File: config.mk
export PLATFORM = asap7
export DESIGN_NAME = apb_master_arbiter_ctrl
export DESIGN_NICKNAME = d
export VERILOG_FILES = /design/src/rtl/apb_global_pkg.sv /design/src/rtl/apb_rr_arbiter.sv /design/src/rtl/apb_master_arbiter_ctrl.sv
export SDC_FILE = /design/constraint.sdc
export NUM_CORES = 1
export LEC_CHECK = 0
export CORE_ASPECT_RATIO = 0.8
export CORE_MARGIN = 1
export CORE_UTILIZATION = 37
export CORNER = BC
export CTS_BUF_LIST = BUFx2_ASAP7_75t_R
export CTS_CLUSTER_DIAMETER = 30
export DETAILED_ROUTE_END_ITERATION = 16
export DONT_BUFFER_PORTS = 1
export PLACE_DENSITY = 0.57
export SETUP_SLACK_MARGIN = 10.0
export SLEW_MARGIN = 20
export SYNTH_ARGS = -nofsm -noshare
export SYNTH_HDL_FRONTEND = slang
export SYNTH_HIERARCHICAL = 1
export SYNTH_MINIMUM_KEEP_SIZE = 0
export SYNTH_SLANG_ARGS = --single-unit
File: constraint.sdc
# times in ps, capacitances in fF
create_clock -name pclk -period 250 [get_ports pclk]
set_clock_uncertainty 20 [all_clocks]
set_input_delay 25 -clock pclk [delete_from_list [all_inputs] [get_ports pclk]]
set_output_delay 25 -clock pclk [all_outputs]
set_load 0.5 [all_outputs]
File: src/rtl/apb_global_pkg.sv
// Shared APB definitions: default sizing, FSM state encoding and the
// captured-request record used by the master arbiter.
package apb_global_pkg;

  localparam int NO_OF_SLAVES      = 1;
  localparam int ADDRESS_LENGTH    = 32;
  localparam int DATA_WIDTH        = 32;
  localparam int NUM_REQ           = 2;
  localparam int SLAVE_REGION_BITS = 12;
  localparam int TIMEOUT_CYCLES    = 16;

  typedef enum logic [1:0] {
    IDLE_STATE   = 2'b00,
    SETUP_STATE  = 2'b01,
    ACCESS_STATE = 2'b10
  } operation_states_e;

  typedef struct packed {
    logic                      write;
    logic [ADDRESS_LENGTH-1:0] addr;
    logic [DATA_WIDTH-1:0]     wdata;
  } apb_req_s;

endpackage

File: src/rtl/apb_rr_arbiter.sv
// Round-robin arbiter: grants the first valid requester at or after the
// pointer, wrapping; the pointer moves past the winner when it is accepted.
module apb_rr_arbiter #(
  parameter int NUM_REQ = 2,
  localparam int IDX_W  = (NUM_REQ > 1) ? $clog2(NUM_REQ) : 1
) (
  input  logic               clk,
  input  logic               rst,
  input  logic [NUM_REQ-1:0] valid_i,
  input  logic               accept_i,
  output logic [NUM_REQ-1:0] grant_o,
  output logic [IDX_W-1:0]   idx_o,
  output logic               any_o
);

  logic [IDX_W-1:0] ptr_q;
  logic [IDX_W-1:0] ptr_d;

  // Two passes: first requesters at/above the pointer, then the wrapped ones.
  always_comb begin
    grant_o = '0;
    idx_o   = '0;
    any_o   = 1'b0;
    for (int i = 0; i < NUM_REQ; i++) begin
      if (!any_o && valid_i[i] && (i >= int'(ptr_q))) begin
        any_o      = 1'b1;
        grant_o[i] = 1'b1;
        idx_o      = IDX_W'(i);
      end
    end
    for (int i = 0; i < NUM_REQ; i++) begin
      if (!any_o && valid_i[i]) begin
        any_o      = 1'b1;
        grant_o[i] = 1'b1;
        idx_o      = IDX_W'(i);
      end
    end
  end

  // Next pointer is the requester just after the winner, modulo NUM_REQ.
  always_comb begin
    ptr_d = ptr_q;
    if (accept_i) begin
      ptr_d = (idx_o == IDX_W'(NUM_REQ - 1)) ? '0 : idx_o + 1'b1;
    end
  end

  // Pointer register; reset gives requester 0 first priority.
  always_ff @(posedge clk or posedge rst) begin
    if (rst) begin
      ptr_q <= '0;
    end else begin
      ptr_q <= ptr_d;
    end
  end

endmodule

File: src/rtl/apb_master_arbiter_ctrl.sv
// APB master shared by several requesters: round-robin grant, SETUP/ACCESS
// sequencing, address decode to PSELx, and response routing back to the
// requester that issued the transfer.
module apb_master_arbiter_ctrl #(
  parameter int NUM_REQ           = apb_global_pkg::NUM_REQ,
  parameter int NO_OF_SLAVES      = apb_global_pkg::NO_OF_SLAVES,
  parameter int ADDRESS_LENGTH    = apb_global_pkg::ADDRESS_LENGTH,
  parameter int DATA_WIDTH        = apb_global_pkg::DATA_WIDTH,
  parameter int SLAVE_REGION_BITS = apb_global_pkg::SLAVE_REGION_BITS,
  parameter int TIMEOUT_CYCLES    = apb_global_pkg::TIMEOUT_CYCLES
) (
  input  logic                              pclk,
  input  logic                              preset,
  input  logic [NUM_REQ-1:0]                req_valid,
  output logic [NUM_REQ-1:0]                req_ready,
  input  logic [NUM_REQ-1:0]                req_write,
  input  logic [NUM_REQ*ADDRESS_LENGTH-1:0] req_addr,
  input  logic [NUM_REQ*DATA_WIDTH-1:0]     req_wdata,
  output logic [NUM_REQ-1:0]                rsp_valid,
  output logic [DATA_WIDTH-1:0]             rsp_rdata,
  output logic                              rsp_err,
  output logic [NO_OF_SLAVES-1:0]           psel,
  output logic                              penable,
  output logic                              pwrite,
  output logic [ADDRESS_LENGTH-1:0]         paddr,
  output logic [DATA_WIDTH-1:0]             pwdata,
  input  logic                              pready,
  input  logic [DATA_WIDTH-1:0]             prdata,
  input  logic                              pslverr
);

  import apb_global_pkg::*;

  localparam int IDX_W = (NUM_REQ > 1) ? $clog2(NUM_REQ) : 1;
  localparam int CNT_W = $clog2(TIMEOUT_CYCLES + 1);

  operation_states_e         state_q, state_d;
  apb_req_s                  req_q, req_d;
  logic [NO_OF_SLAVES-1:0]   psel_mask_q, psel_mask_d;
  logic [IDX_W-1:0]          gnt_idx_q, gnt_idx_d;
  logic [CNT_W-1:0]          cnt_q, cnt_d;
  logic [NUM_REQ-1:0]        rsp_valid_q, rsp_valid_d;
  logic                      rsp_err_q, rsp_err_d;
  logic [DATA_WIDTH-1:0]     rsp_rdata_q, rsp_rdata_d;

  logic [NUM_REQ-1:0]        arb_grant;
  logic [IDX_W-1:0]          arb_idx;
  logic                      arb_any;
  logic                      accept;
  apb_req_s                  sel_req;
  logic [ADDRESS_LENGTH-1:0] slave_idx;
  logic [NO_OF_SLAVES-1:0]   dec_mask;
  logic                      dec_ok;
  logic [NUM_REQ-1:0]        gnt_onehot;

  apb_rr_arbiter #(
    .NUM_REQ (NUM_REQ)
  ) u_arb (
    .clk      (pclk),
    .rst      (preset),
    .valid_i  (req_valid),
    .accept_i (accept),
    .grant_o  (arb_grant),
    .idx_o    (arb_idx),
    .any_o    (arb_any)
  );

  // Pick the winning requester's fields and decode its slave region.
  always_comb begin
    sel_req = '0;
    for (int i = 0; i < NUM_REQ; i++) begin
      if (arb_grant[i]) begin
        sel_req.write = req_write[i];
        sel_req.addr  = req_addr[i*ADDRESS_LENGTH +: ADDRESS_LENGTH];
        sel_req.wdata = req_wdata[i*DATA_WIDTH +: DATA_WIDTH];
      end
    end
    slave_idx = sel_req.addr >> SLAVE_REGION_BITS;
    for (int s = 0; s < NO_OF_SLAVES; s++) begin
      dec_mask[s] = (slave_idx == ADDRESS_LENGTH'(s));
    end
    dec_ok = |dec_mask;
  end

  // Owner of the transfer in flight, as a one-hot response vector.
  always_comb begin
    for (int i = 0; i < NUM_REQ; i++) begin
      gnt_onehot[i] = (gnt_idx_q == IDX_W'(i));
    end
  end

  // Grants are only made from IDLE, never while a response is being
  // returned, and never while reset is asserted.
  assign accept = (state_q == IDLE_STATE) && arb_any && !(|rsp_valid_q) && !preset;

  // Next-state and response logic of the transfer FSM.
  always_comb begin
    state_d     = state_q;
    req_d       = req_q;
    psel_mask_d = psel_mask_q;
    gnt_idx_d   = gnt_idx_q;
    cnt_d       = cnt_q;
    rsp_valid_d = '0;
    rsp_err_d   = 1'b0;
    rsp_rdata_d = '0;
    case (state_q)
      IDLE_STATE: begin
        if (accept) begin
          req_d       = sel_req;
          psel_mask_d = dec_mask;
          gnt_idx_d   = arb_idx;
          if (dec_ok) begin
            state_d = SETUP_STATE;
          end else begin
            // Unmapped address: answer with an error, no bus cycle.
            rsp_valid_d = arb_grant;
            rsp_err_d   = 1'b1;
          end
        end
      end
      SETUP_STATE: begin
        state_d = ACCESS_STATE;
      end
      ACCESS_STATE: begin
        if (pready) begin
          state_d     = IDLE_STATE;
          cnt_d       = '0;
          rsp_valid_d = gnt_onehot;
          rsp_err_d   = pslverr;
          rsp_rdata_d = (!req_q.write && !pslverr) ? prdata : '0;
        end else if (cnt_q == CNT_W'(TIMEOUT_CYCLES - 1)) begin
          // This is the last allowed wait cycle: abort the transfer.
          state_d     = IDLE_STATE;
          cnt_d       = '0;
          rsp_valid_d = gnt_onehot;
          rsp_err_d   = 1'b1;
        end else begin
          cnt_d = cnt_q + 1'b1;
        end
      end
      default: begin
        state_d = IDLE_STATE;
        cnt_d   = '0;
      end
    endcase
  end

  // State, captured request and response registers.
  always_ff @(posedge pclk or posedge preset) begin
    if (preset) begin
      state_q     <= IDLE_STATE;
      req_q       <= '0;
      psel_mask_q <= '0;
      gnt_idx_q   <= '0;
      cnt_q       <= '0;
      rsp_valid_q <= '0;
      rsp_err_q   <= 1'b0;
      rsp_rdata_q <= '0;
    end else begin
      state_q     <= state_d;
      req_q       <= req_d;
      psel_mask_q <= psel_mask_d;
      gnt_idx_q   <= gnt_idx_d;
      cnt_q       <= cnt_d;
      rsp_valid_q <= rsp_valid_d;
      rsp_err_q   <= rsp_err_d;
      rsp_rdata_q <= rsp_rdata_d;
    end
  end

  assign req_ready = accept ? arb_grant : '0;
  assign psel      = (state_q != IDLE_STATE) ? psel_mask_q : '0;
  assign penable   = (state_q == ACCESS_STATE);
  assign pwrite    = req_q.write;
  assign paddr     = req_q.addr;
  assign pwdata    = req_q.wdata;
  assign rsp_valid = rsp_valid_q;
  assign rsp_err   = rsp_err_q;
  assign rsp_rdata = rsp_rdata_q;

endmodule

==> results of run 1 <==
-- worst register-to-register path: stages (launching register included) --
cell and delay (ps):
DFFASRHQNx1 51, NAND2x1 11, AND2x4 17, INVx1 16
AND2x4 23, BUFx6f 21, AO221x1 44, OA21x2 16
-- cell families after synthesis --
logic type / count (synthesis) / share of synthesized area
AO/OA/AOI/OAI: 155 / 0.250
buffers and inverters: 147 / 0.105
flip-flops: 110 / 0.554
AND/OR/NAND/NOR: 72 / 0.0893
other: 2 / 0.00116
-- placed cells by master (no fill, tap or decap), types with 4 or more instances in the layout --
master	netlist	routed
AND2x2	34	33
NAND2x1	4	4
TIEHIx1	2	110
INVx1	111	111
BUFx2	30	313
DFFASRHQNx1	110	110
BUFx6f	1	5
OA21x2	72	72
OR4x1	6	6
AO221x1	64	64
AO21x1	9	9
AND3x1	9	9
BUFx3	1	7
-- worst paths after layout --
| path | slack (ps) | startpoint | to |
|---|---|---|---|
| min | -36 | req_addr[58] | paddr[26]$_DFFE_PP0P_ |
| min reg2reg | 26 | cnt_q[4]$_DFFE_PP0N_ | cnt_q[4]$_DFFE_PP0N_ |
| max in group asynchronous | 154 | preset | pwdata[21]$_DFFE_PP0P_ |
| max reg2reg | 16 | u_arb/ptr_q$_DFFE_PP0P_ | pwdata[18]$_DFFE_PP0P_ |
| min in group asynchronous | -4 | preset | paddr[21]$_DFFE_PP0P_ |
| max | 16 | u_arb/ptr_q$_DFFE_PP0P_ | pwdata[18]$_DFFE_PP0P_ |
-- layer usage --
| layer | routed length (um) | global-route usage | up-vias |
|---|---|---|---|
| M1 | - | - | 2340 |
| M2 | 723 | 0.187 | 3468 |
| M3 | 955 | 0.149 | 767 |
| M4 | 405 | 0.0575 | 130 |
| M5 | 130 | 0.0304 | 0 |
| M6 | 0 | 0 | 0 |
| M7 | 0 | 0 | - |
-- stage by stage --
step | cells | power, W
floorplan | 594 | 0.00106
global placement | 664 | 0.00110
detailed placement | 664 | 0.00110
CTS | 818 | 0.00149
global route | 986 | 0.00160
finish | 986 | 0.00155
-- cell type report --
cell class	count	share of cell area
well taps	92	0.0253
tie cells	110	0.0455
clock buffers	9	0.00620
flip-flops and latches	110	0.394
clock inverters	7	0.0152
repair buffers	318	0.224
multi-input cells	227	0.242
inverters	113	0.0473
-- sequential cells by signal, summed over array words and instances, names as in the netlist --
signal       flops
cnt_q            5
rsp_valid        2
u_arb/ptr_q      1
rsp_err          1
pwdata          32
rsp_rdata       32
paddr           32
pwrite           1
gnt_idx_q        1
psel_mask_q      1
state_q          2
-- what timing repair did --
action / in CTS / in global routing
setup buffers: 1 / 1
pin swaps: 0 / 1
endpoints found under the hold margin: 220 / 207
setup endpoints to repair: 49 / 42
hold buffers: 137 / 167
resized for setup: 2 / 9
-- synthesized netlist by cell type --
cell type,instances
INVx1,111
DFFASRHQNx1,110
OA21x2,72
AO221x1,64
AND2x2,34
BUFx2,30
AND3x1,9
AO21x1,9
OR4x1,6
NAND2x1,4
OR3x1,4
AO32x1,3
AOI211x1,3
NOR2x1,3
OR2x2,3
OR5x1,3
AND2x4,2
BUFx12f,2
OAI21x1,2
TIEHIx1,2
AND4x1,1
AND4x2,1
AO22x1,1
AOI22x1,1
BUFx3,1
BUFx6f,1
INVx2,1
INVx3,1
NAND2x2,1
OR2x4,1
-- power groups by stage --
stage | registers (W) | clock network [W] | logic [W]
after floorplan | 0.000712 | 0 | 0.000348
after global placement | 0.000716 | 0 | 0.000383
after detailed placement | 0.000716 | 0 | 0.000386
after CTS | 0.000701 | 0.000354 | 0.000436
after global routing | 0.000708 | 0.000373 | 0.000523
final | 0.000701 | 0.000347 | 0.000497
==> impl_metrics.tcl, run 1 <==
set metrics [dict create \
    dpl_cell_area_sq_um 80.9 \
    syn_inst 486 \
    start_util 0.382 \
    hold_viol_final 82 \
    htreeDepth 3 \
    internal-power_w 0.00100 \
    cts_buffer_depth 2 \
    port_buffers 0 \
    cp.required_ps 272 \
    fin_area_sq_um 106 \
    fin_nets 1057 \
    root_buffer "BUFx2" \
    syn_avg_cell_area_sq_um 0.155 \
    fin_crit_ps 234 \
    fin_crit_sh 0.937 \
    area_growth_pct 40.6 \
    reg2reg_depth 7 \
    drtPass1Iterations 5 \
    dp_hpwl_um 1370 \
    seqCellArea_sq_um 41.7 \
    via_per_inst 6.80 \
    tns_ps 0 \
    seqPwrFrac 0.454 \
    drc 0 \
    ys_warn_count 33 \
    arrival_ps 256 \
    path_cells "NAND2x1 > AND2x4 > INVx1 > AND2x4 > BUFx6f > AO221x1 > OA21x2" \
    dp_slack_ps 8.42 \
    end_kind "flip-flop" \
    crit_fanout 38 \
    peakVddDrop_mv 4.93 \
    antenna_cells 0 \
    synth_top_area_frac 0.554 \
    cts_sinks 110 \
    ys_seq_area_frac 0.554 \
    status "finished with violations" \
    place.gp.congestion 0.576 \
    cts_made_buffers 9 \
    dr.first_iter.drc_count 218 \
    grt_usage 0.0854 \
    dieArea_sq_um 265 \
    setup_viol 0 \
    critical_path_class "flip-flop to flip-flop" \
    worst_pin_slew_ps 166 \
    p_sw_w 0.000545 \
    rows 46 \
    overflow 0 \
    powerDensity_mw_per_mm2 14600 \
    fillers 914 \
    holdPathStages 2 \
    final_util 0.537 \
    via_count 6705 \
    layout_setup_ws_ps 15.8 \
    p_comb_frac 0.322 \
    die_h_um 14.8 \
    failed_checks "hold timing" \
    timing.fmax_ghz 4.27 \
    hold_class "primary input to flip-flop" \
    p_leak_nw 47.0 \
    routed_wl_um 2220 \
    netlist.top_cell.by_area "DFFASRHQNx1" \
    critical-path-top-delay-family "flip-flops" \
    crit_buf_inv 2 \
    crit_cells 7 \
    fp.dieW_um 17.9 \
    clkLatencyLatePin_ps 56 \
    path_clk_slew_ps 45 \
    ant_nets 0 \
    ys_types 30 \
    ys_seq_elements 110 \
    io_pins 272 \
    grt_max_degree 110 \
    slowest_stage "DFFASRHQNx1" \
    cts_tree "built" \
    slowest_delay_ps 51 \
    clkPwrFrac 0.224 \
    drive_gt1_frac 0.504 \
    grt_pass1_vias 5417 \
    start_kind "flip-flop" \
    core_sq_um 197 \
    grt_pass1_wl_um 2850 \
    maxCapViolations 0 \
    cpMostUsedCell "AND2x4" \
    synth_area_sq_um 75.3 \
    relSlewSlack 0.481 \
    synthTopCellsByArea "DFFASRHQNx1, AO221x1, OA21x2" \
    hold-worst-slack_ps -36.2 \
    multi_input_area_sq_um 25.6 \
    wire_per_inst_um 2.25 \
    swShare 0.353 \
    drv_slew 0 \
    grt_setup_unrepaired "no" \
]
No activity file was read; power rests on OpenSTA's default activity.
==> run 2: changes to the inputs <==
- ABC_AREA: not set -> 1
==> run 2 against run 1 <==
- the run still ends with hold timing unresolved
- core utilization is 0.41 points higher
- non-clock buffer count is 78 higher
- sequential share of layout area is 4.5 points lower
- register-to-register slack worse by 7 ps
- synthesized cell count is 24% higher
- sequential power is 10% lower
- fmax is 3.0% lower
- setup slack worse by 7.2 ps
- clock power is 9.5% lower
- largest power group unchanged
==> impl_metrics.tcl, run 2 <==
set metrics [dict create \
    status "finished with violations" \
    failed_checks "hold timing" \
    hold-worst-slack_ps -31.1 \
    io_pins 272 \
    path_clk_slew_ps 43 \
    dp_slack_ps 8.35 \
    via_per_inst 6.41 \
    hp-start "req_wdata[12]" \
    wl_m3_um 1180 \
    tns_ps 0 \
    start_kind "flip-flop" \
    fin_crit_sh 0.966 \
    power_w 0.00148 \
    wire_per_inst_um 2.07 \
    grt_pass1_vias 6253 \
    peakVddDrop_mv 5.52 \
    reg2reg_slack_ps 9 \
    seqCellArea_sq_um 41.7 \
    synthArstFlopShare 1.00 \
    cp.required_ps 271 \
    dr.first_iter.drc_count 201 \
    wl_m4_um 344 \
    port_buffers 0 \
    start_util 0.376 \
    layout_setup_ws_ps 8.61 \
    hold_viol_final 72 \
    synth_area_sq_um 83.0 \
    place.gp.congestion 0.559 \
    syn_inst 602 \
    multi_input_area_sq_um 32.3 \
    grt_max_degree 110 \
    fin_crit_ps 241 \
    drc 0 \
    internal-power_w 0.000925 \
    crit_start "u_arb/ptr_q$_DFFE_PP0P_" \
    ys_seq_elements 110 \
    routed_wl_um 2440 \
    hold_class "primary input to flip-flop" \
    clkPwrFrac 0.212 \
    end_kind "flip-flop" \
    clkLatencyLatePin_ps 55 \
    area_growth_pct 43.8 \
    p_leak_nw 57.7 \
    cts_tree "built" \
    overflow 0 \
    htreeDepth 3 \
    worst_pin_slew_ps 172 \
    drtPass1Iterations 4 \
    cts_buffer_depth 2 \
    powerDensity_mw_per_mm2 12400 \
    dieArea_sq_um 289 \
    via_count 7564 \
    crit_fanout 6 \
    drive_gt1_frac 0.446 \
    layout_commonest_cell "BUFx2" \
    drv_slew 0 \
    synth_top_area_frac 0.502 \
    ys_seq_area_frac 0.502 \
    ys_types 27 \
    rows 49 \
    fp.dieW_um 18.7 \
    p_sw_w 0.000556 \
    swShare 0.375 \
    p_comb_frac 0.362 \
    final_cell_mix "BUFx2, INVx1, DFFASRHQNx1, TIEHIx1, AND3x1" \
    maxCapViolations 0 \
    critical_path_class "flip-flop to flip-flop" \
    fillers 1053 \
    relSlewSlack 0.462 \
    synthTopCellsByArea "DFFASRHQNx1, AND3x1, AO221x1" \
    grt_pass1_wl_um 3210 \
    synthMostInstantiatedCell "INVx1" \
    grt_usage 0.0867 \
    antenna_cells 0 \
    grt_setup_unrepaired "yes" \
    synth_ff_type "DFFASRHQNx1" \
    cts_sinks 110 \
    core_sq_um 221 \
    netlist.top_cell.by_area "DFFASRHQNx1" \
    root_buffer "BUFx2" \
    timing.fmax_ghz 4.14 \
    seqPwrFrac 0.426 \
    drt-m2-wl_um 763 \
    fin_nets 1245 \
    ys_warn_count 33 \
    die_h_um 15.4 \
    arrival_ps 263 \
    netlist_top_cells_count "INVx1, DFFASRHQNx1, AND3x1, AND2x2, AO221x1" \
    r2r-start "u_arb/ptr_q$_DFFE_PP0P_" \
    setup_viol 0 \
    dp_hpwl_um 1500 \
    syn_avg_cell_area_sq_um 0.138 \
    cts_made_buffers 9 \
    ant_nets 0 \
]
## run 2: changes by cell type after synthesis, sizes merged, moves of 19 or more
cell,previous run,this run
AO221,64,45
AND3,9,80
NAND2,5,40
OAI21,2,24
NOR2,3,39
OA21,72,5
## run 2: repair_timing
action / in CTS / in global routing
pin swaps: 2 / 14
hold buffers: 163 / 198
setup buffers: 8 / 8
endpoints found under the setup margin: 3 / 6
resized for setup: 7 / 5
hold endpoints to repair: 220 / 109
gates cloned: 2 / 4
## run 2: critical path, cell delays in order, from the launching register on
cell	delay [ps]
DFFASRHQNx1	56
AOI21x1	27
INVx2	19
NAND2x2	23
OAI21x1	13
NOR2x1	10
AND2x2	17
NAND2x2	9
OAI21x1	13
AND2x2	16
## run 2: logic make-up (layout without fill, tap and decap cells)
family,Yosys count,count (layout),share of synthesized area
other,2,110,0.00105
flip-flops,110,110,0.502
AND/OR/NAND/NOR,220,221,0.237
buffers and inverters,171,542,0.113
AO/OA/AOI/OAI,99,99,0.146
## run 2: per-layer routing
layer  GRT usage  vias to the layer above
M1             -                     2754
M3         0.163                      722
M2         0.181                     3909
M4        0.0503                      177
M5        0.0349                        2
M6             0                        0
M7             0                        -
## run 2: worst paths after layout
path | endpoint | cells after the start
setup / recovery | psel_mask_q$_DFFE_PP0P_ | 9
hold reg to reg | cnt_q[4]$_DFFE_PP0N_ | 2
max in group asynchronous | paddr[3]$_DFFE_PP0P_ | 7
min in group asynchronous | u_arb/ptr_q$_DFFE_PP0P_ | 7
setup reg to reg | psel_mask_q$_DFFE_PP0P_ | 9
hold / removal | pwdata[12]$_DFFE_PP0P_ | 3
## run 2: final cells by class
| type | count | share of cell area |
|---|---|---|
| Clock buffer | 9 | 0.00550 |
| Clock inverter | 7 | 0.00733 |
| Inverter | 130 | 0.0485 |
| Multi-Input combinational cell | 320 | 0.270 |
| Sequential cell | 110 | 0.349 |
| Tap cell | 98 | 0.0239 |
| Tie cell | 110 | 0.0403 |
| Timing Repair Buffer | 396 | 0.255 |
## run 2: metrics by stage
stage	instance area [sq um]	util	instances	hold slack, ps
floorplan	87.8	-	710	-9.10
detailed placement	88.8	0.402	781	-7.97
global route	119	0.541	1180	-37.7
finish	119	0.541	1180	-31.1
CTS	104	0.470	970	-44.0
global placement	88.8	0.402	781	-8.15
## run 2: power groups by stage
stage / logic (W) / registers [W] / clock network, W
finish: 0.000536 / 0.000631 / 0.000314
global route: 0.000564 / 0.000636 / 0.000340
CTS: 0.000457 / 0.000631 / 0.000322
detailed placement: 0.000367 / 0.000644 / 0
global placement: 0.000362 / 0.000644 / 0
floorplan: 0.000334 / 0.000638 / 0
==> run 3: changes to the inputs <==
- CORE_UTILIZATION: 37 -> 59
- PLACE_DENSITY: 0.57 -> 0.82
==> run 3 against run 2 <==
- the run ends with hold timing, setup timing unresolved
- total power up 2.0%
- final area down 0.72%
- setup slack worse by 11 ps
- sequential share of layout area up 0.25 points
- via count up 4.9%
- hold slack worse by 4.2 ps
- clock-buffer cell count unchanged
- clock power up 12%
- register-to-register slack worse by 11 ps
- routed wire length up 8.2%
- largest power group unchanged
==> impl_metrics.tcl, run 3 (synthesis gave the netlist of run 2 again) <==
set metrics [dict create \
    status "finished with violations" \
    failed_checks "hold timing, setup timing" \
    critical_path_class "flip-flop to flip-flop" \
    rows 38 \
    grt_max_degree 110 \
    relSlewSlack 0.436 \
    io_pins 272 \
    hold_viol_final 93 \
    drtPass1Iterations 4 \
    port_buffers 0 \
    drv_slew 0 \
    wl_m4_um 478 \
    setup_viol 5 \
    dieArea_sq_um 192 \
    drc 0 \
    via_count 7937 \
    m2_usage 0.264 \
    layout_setup_ws_ps -2.80 \
    slowest_delay_ps 54 \
    cp.required_ps 283 \
    drive_gt1_frac 0.437 \
    cts_buffer_depth 2 \
    cts_made_buffers 9 \
    arrival_ps 286 \
    grt_pass1_wl_um 3190 \
    crit_buf_inv 3 \
    use_m4 0.0644 \
    timing.fmax_ghz 3.96 \
    grt_usage 0.129 \
    cts_tree "built" \
    routed_wl_um 2640 \
    grt_setup_unrepaired "yes" \
    wire_per_inst_um 2.32 \
    fin_crit_sh 1.01 \
    layout_commonest_cell "BUFx2" \
    p_leak_nw 56.9 \
    crit_fanout 54 \
    fp.dieW_um 15.3 \
    path_clk_slew_ps 51 \
    wl_m3_um 1310 \
    critical-path-top-delay-family "simple AND/OR/NAND/NOR gates" \
    holdPathStages 3 \
    reg2reg_depth 8 \
    fin_nets 1226 \
    overflow 0 \
    final_cell_mix "BUFx2, INVx1, DFFASRHQNx1, TIEHIx1, AND3x1" \
    clkLatencyLatePin_ps 59 \
    start_kind "flip-flop" \
    worst_pin_slew_ps 180 \
    peakVddDrop_mv 4.59 \
    grt_busiest_layer "M2" \
    core_sq_um 136 \
    place.gp.congestion 0.581 \
    fin_crit_ps 253 \
    ant_nets 0 \
    hold-worst-slack_ps -35.3 \
    area_growth_pct 42.8 \
    start_util 0.611 \
    slowest_stage "DFFASRHQNx1" \
    crit_cells 8 \
    drt-m2-wl_um 659 \
    die_h_um 12.6 \
    power_w 0.00151 \
    via_per_inst 6.97 \
    maxCapViolations 0 \
    path_cells "AND2x4 > NAND3x2 > NOR2x2 > BUFx3 > BUFx3 > BUFx12f > AND2x4 > AO221x1" \
    htreeDepth 3 \
    dr.first_iter.drc_count 211 \
    reg2reg_slack_ps -3 \
    use_m3 0.254 \
    dp_hpwl_um 1380 \
    cts_sinks 110 \
    root_buffer "BUFx2" \
    antenna_cells 0 \
    end_kind "flip-flop" \
    powerDensity_mw_per_mm2 12700 \
    hold_class "primary input to flip-flop" \
    grt_pass1_vias 6239 \
]
-- run 3: area by class of cell --
type                    count  area, sq um
clock buffers               9        0.656
well taps                  76         2.22
inverters                 130         5.79
fillers                   412         17.2
repair buffers            377         29.0
clock inverters             7         1.66
tie cells                 110         4.81
flip-flops and latches    110         41.7
multi-input cells         320         32.7
-- run 3: routing by layer --
| metal | part of all wire | vias up |
|---|---|---|
| M5 | 0.073 | 0 |
| M2 | 0.25 | 3931 |
| M7 | 0 | - |
| M3 | 0.50 | 1060 |
| M1 | - | 2716 |
| M6 | 0 | 0 |
| M4 | 0.18 | 230 |
-- run 3: path summary, 6_finish.rpt --
path,start,endpoint
min reg2reg,cnt_q[4]$_DFFE_PP0N_,cnt_q[4]$_DFFE_PP0N_
min in group asynchronous,preset,u_arb/ptr_q$_DFFE_PP0P_
max in group asynchronous,preset,rsp_rdata[5]$_DFF_PP0_
max,state_q[1]$_DFFE_PP0P_,pwdata[4]$_DFFE_PP0P_
min,prdata[13],rsp_rdata[13]$_DFF_PP0_
max reg2reg,state_q[1]$_DFFE_PP0P_,pwdata[4]$_DFFE_PP0P_
-- run 3: report_power, final --
| group | switching, W | internal (W) |
|---|---|---|
| Clock | 0.000266 | 0.0000857 |
| Sequential | 0.0000487 | 0.000585 |
| Combinational | 0.000276 | 0.000249 |
-- run 3: worst min-delay path: cells and delay by family --
kind	cells	cell delay, ps
AND/OR/NAND/NOR	1	11
buffers and inverters	2	24
-- run 3: metrics by stage --
step	std cells	setup TNS (ps)	instance area, sq um	setup WS (ps)	utilization
after floorplan	710	0	87.8	16.5	-
after detailed placement	758	0	87.9	8.24	0.648
after global routing	1139	-0.481	119	-0.297	0.873
after CTS	940	0	103	9.23	0.759
after global placement	758	0	87.9	15.3	0.648
final	1139	-7.17	119	-2.80	0.873
-- run 3: what timing repair did --
| action | 4_1_cts | 5_1_grt |
|---|---|---|
| endpoints found under the hold margin | 220 | 102 |
| endpoints found under the setup margin | 5 | 59 |
| hold buffers | 157 | 191 |
| gates resized for setup | 11 | 21 |
| pin swaps | 3 | 15 |
| gates cloned | 2 | 3 |
| setup buffers | 7 | 5 |
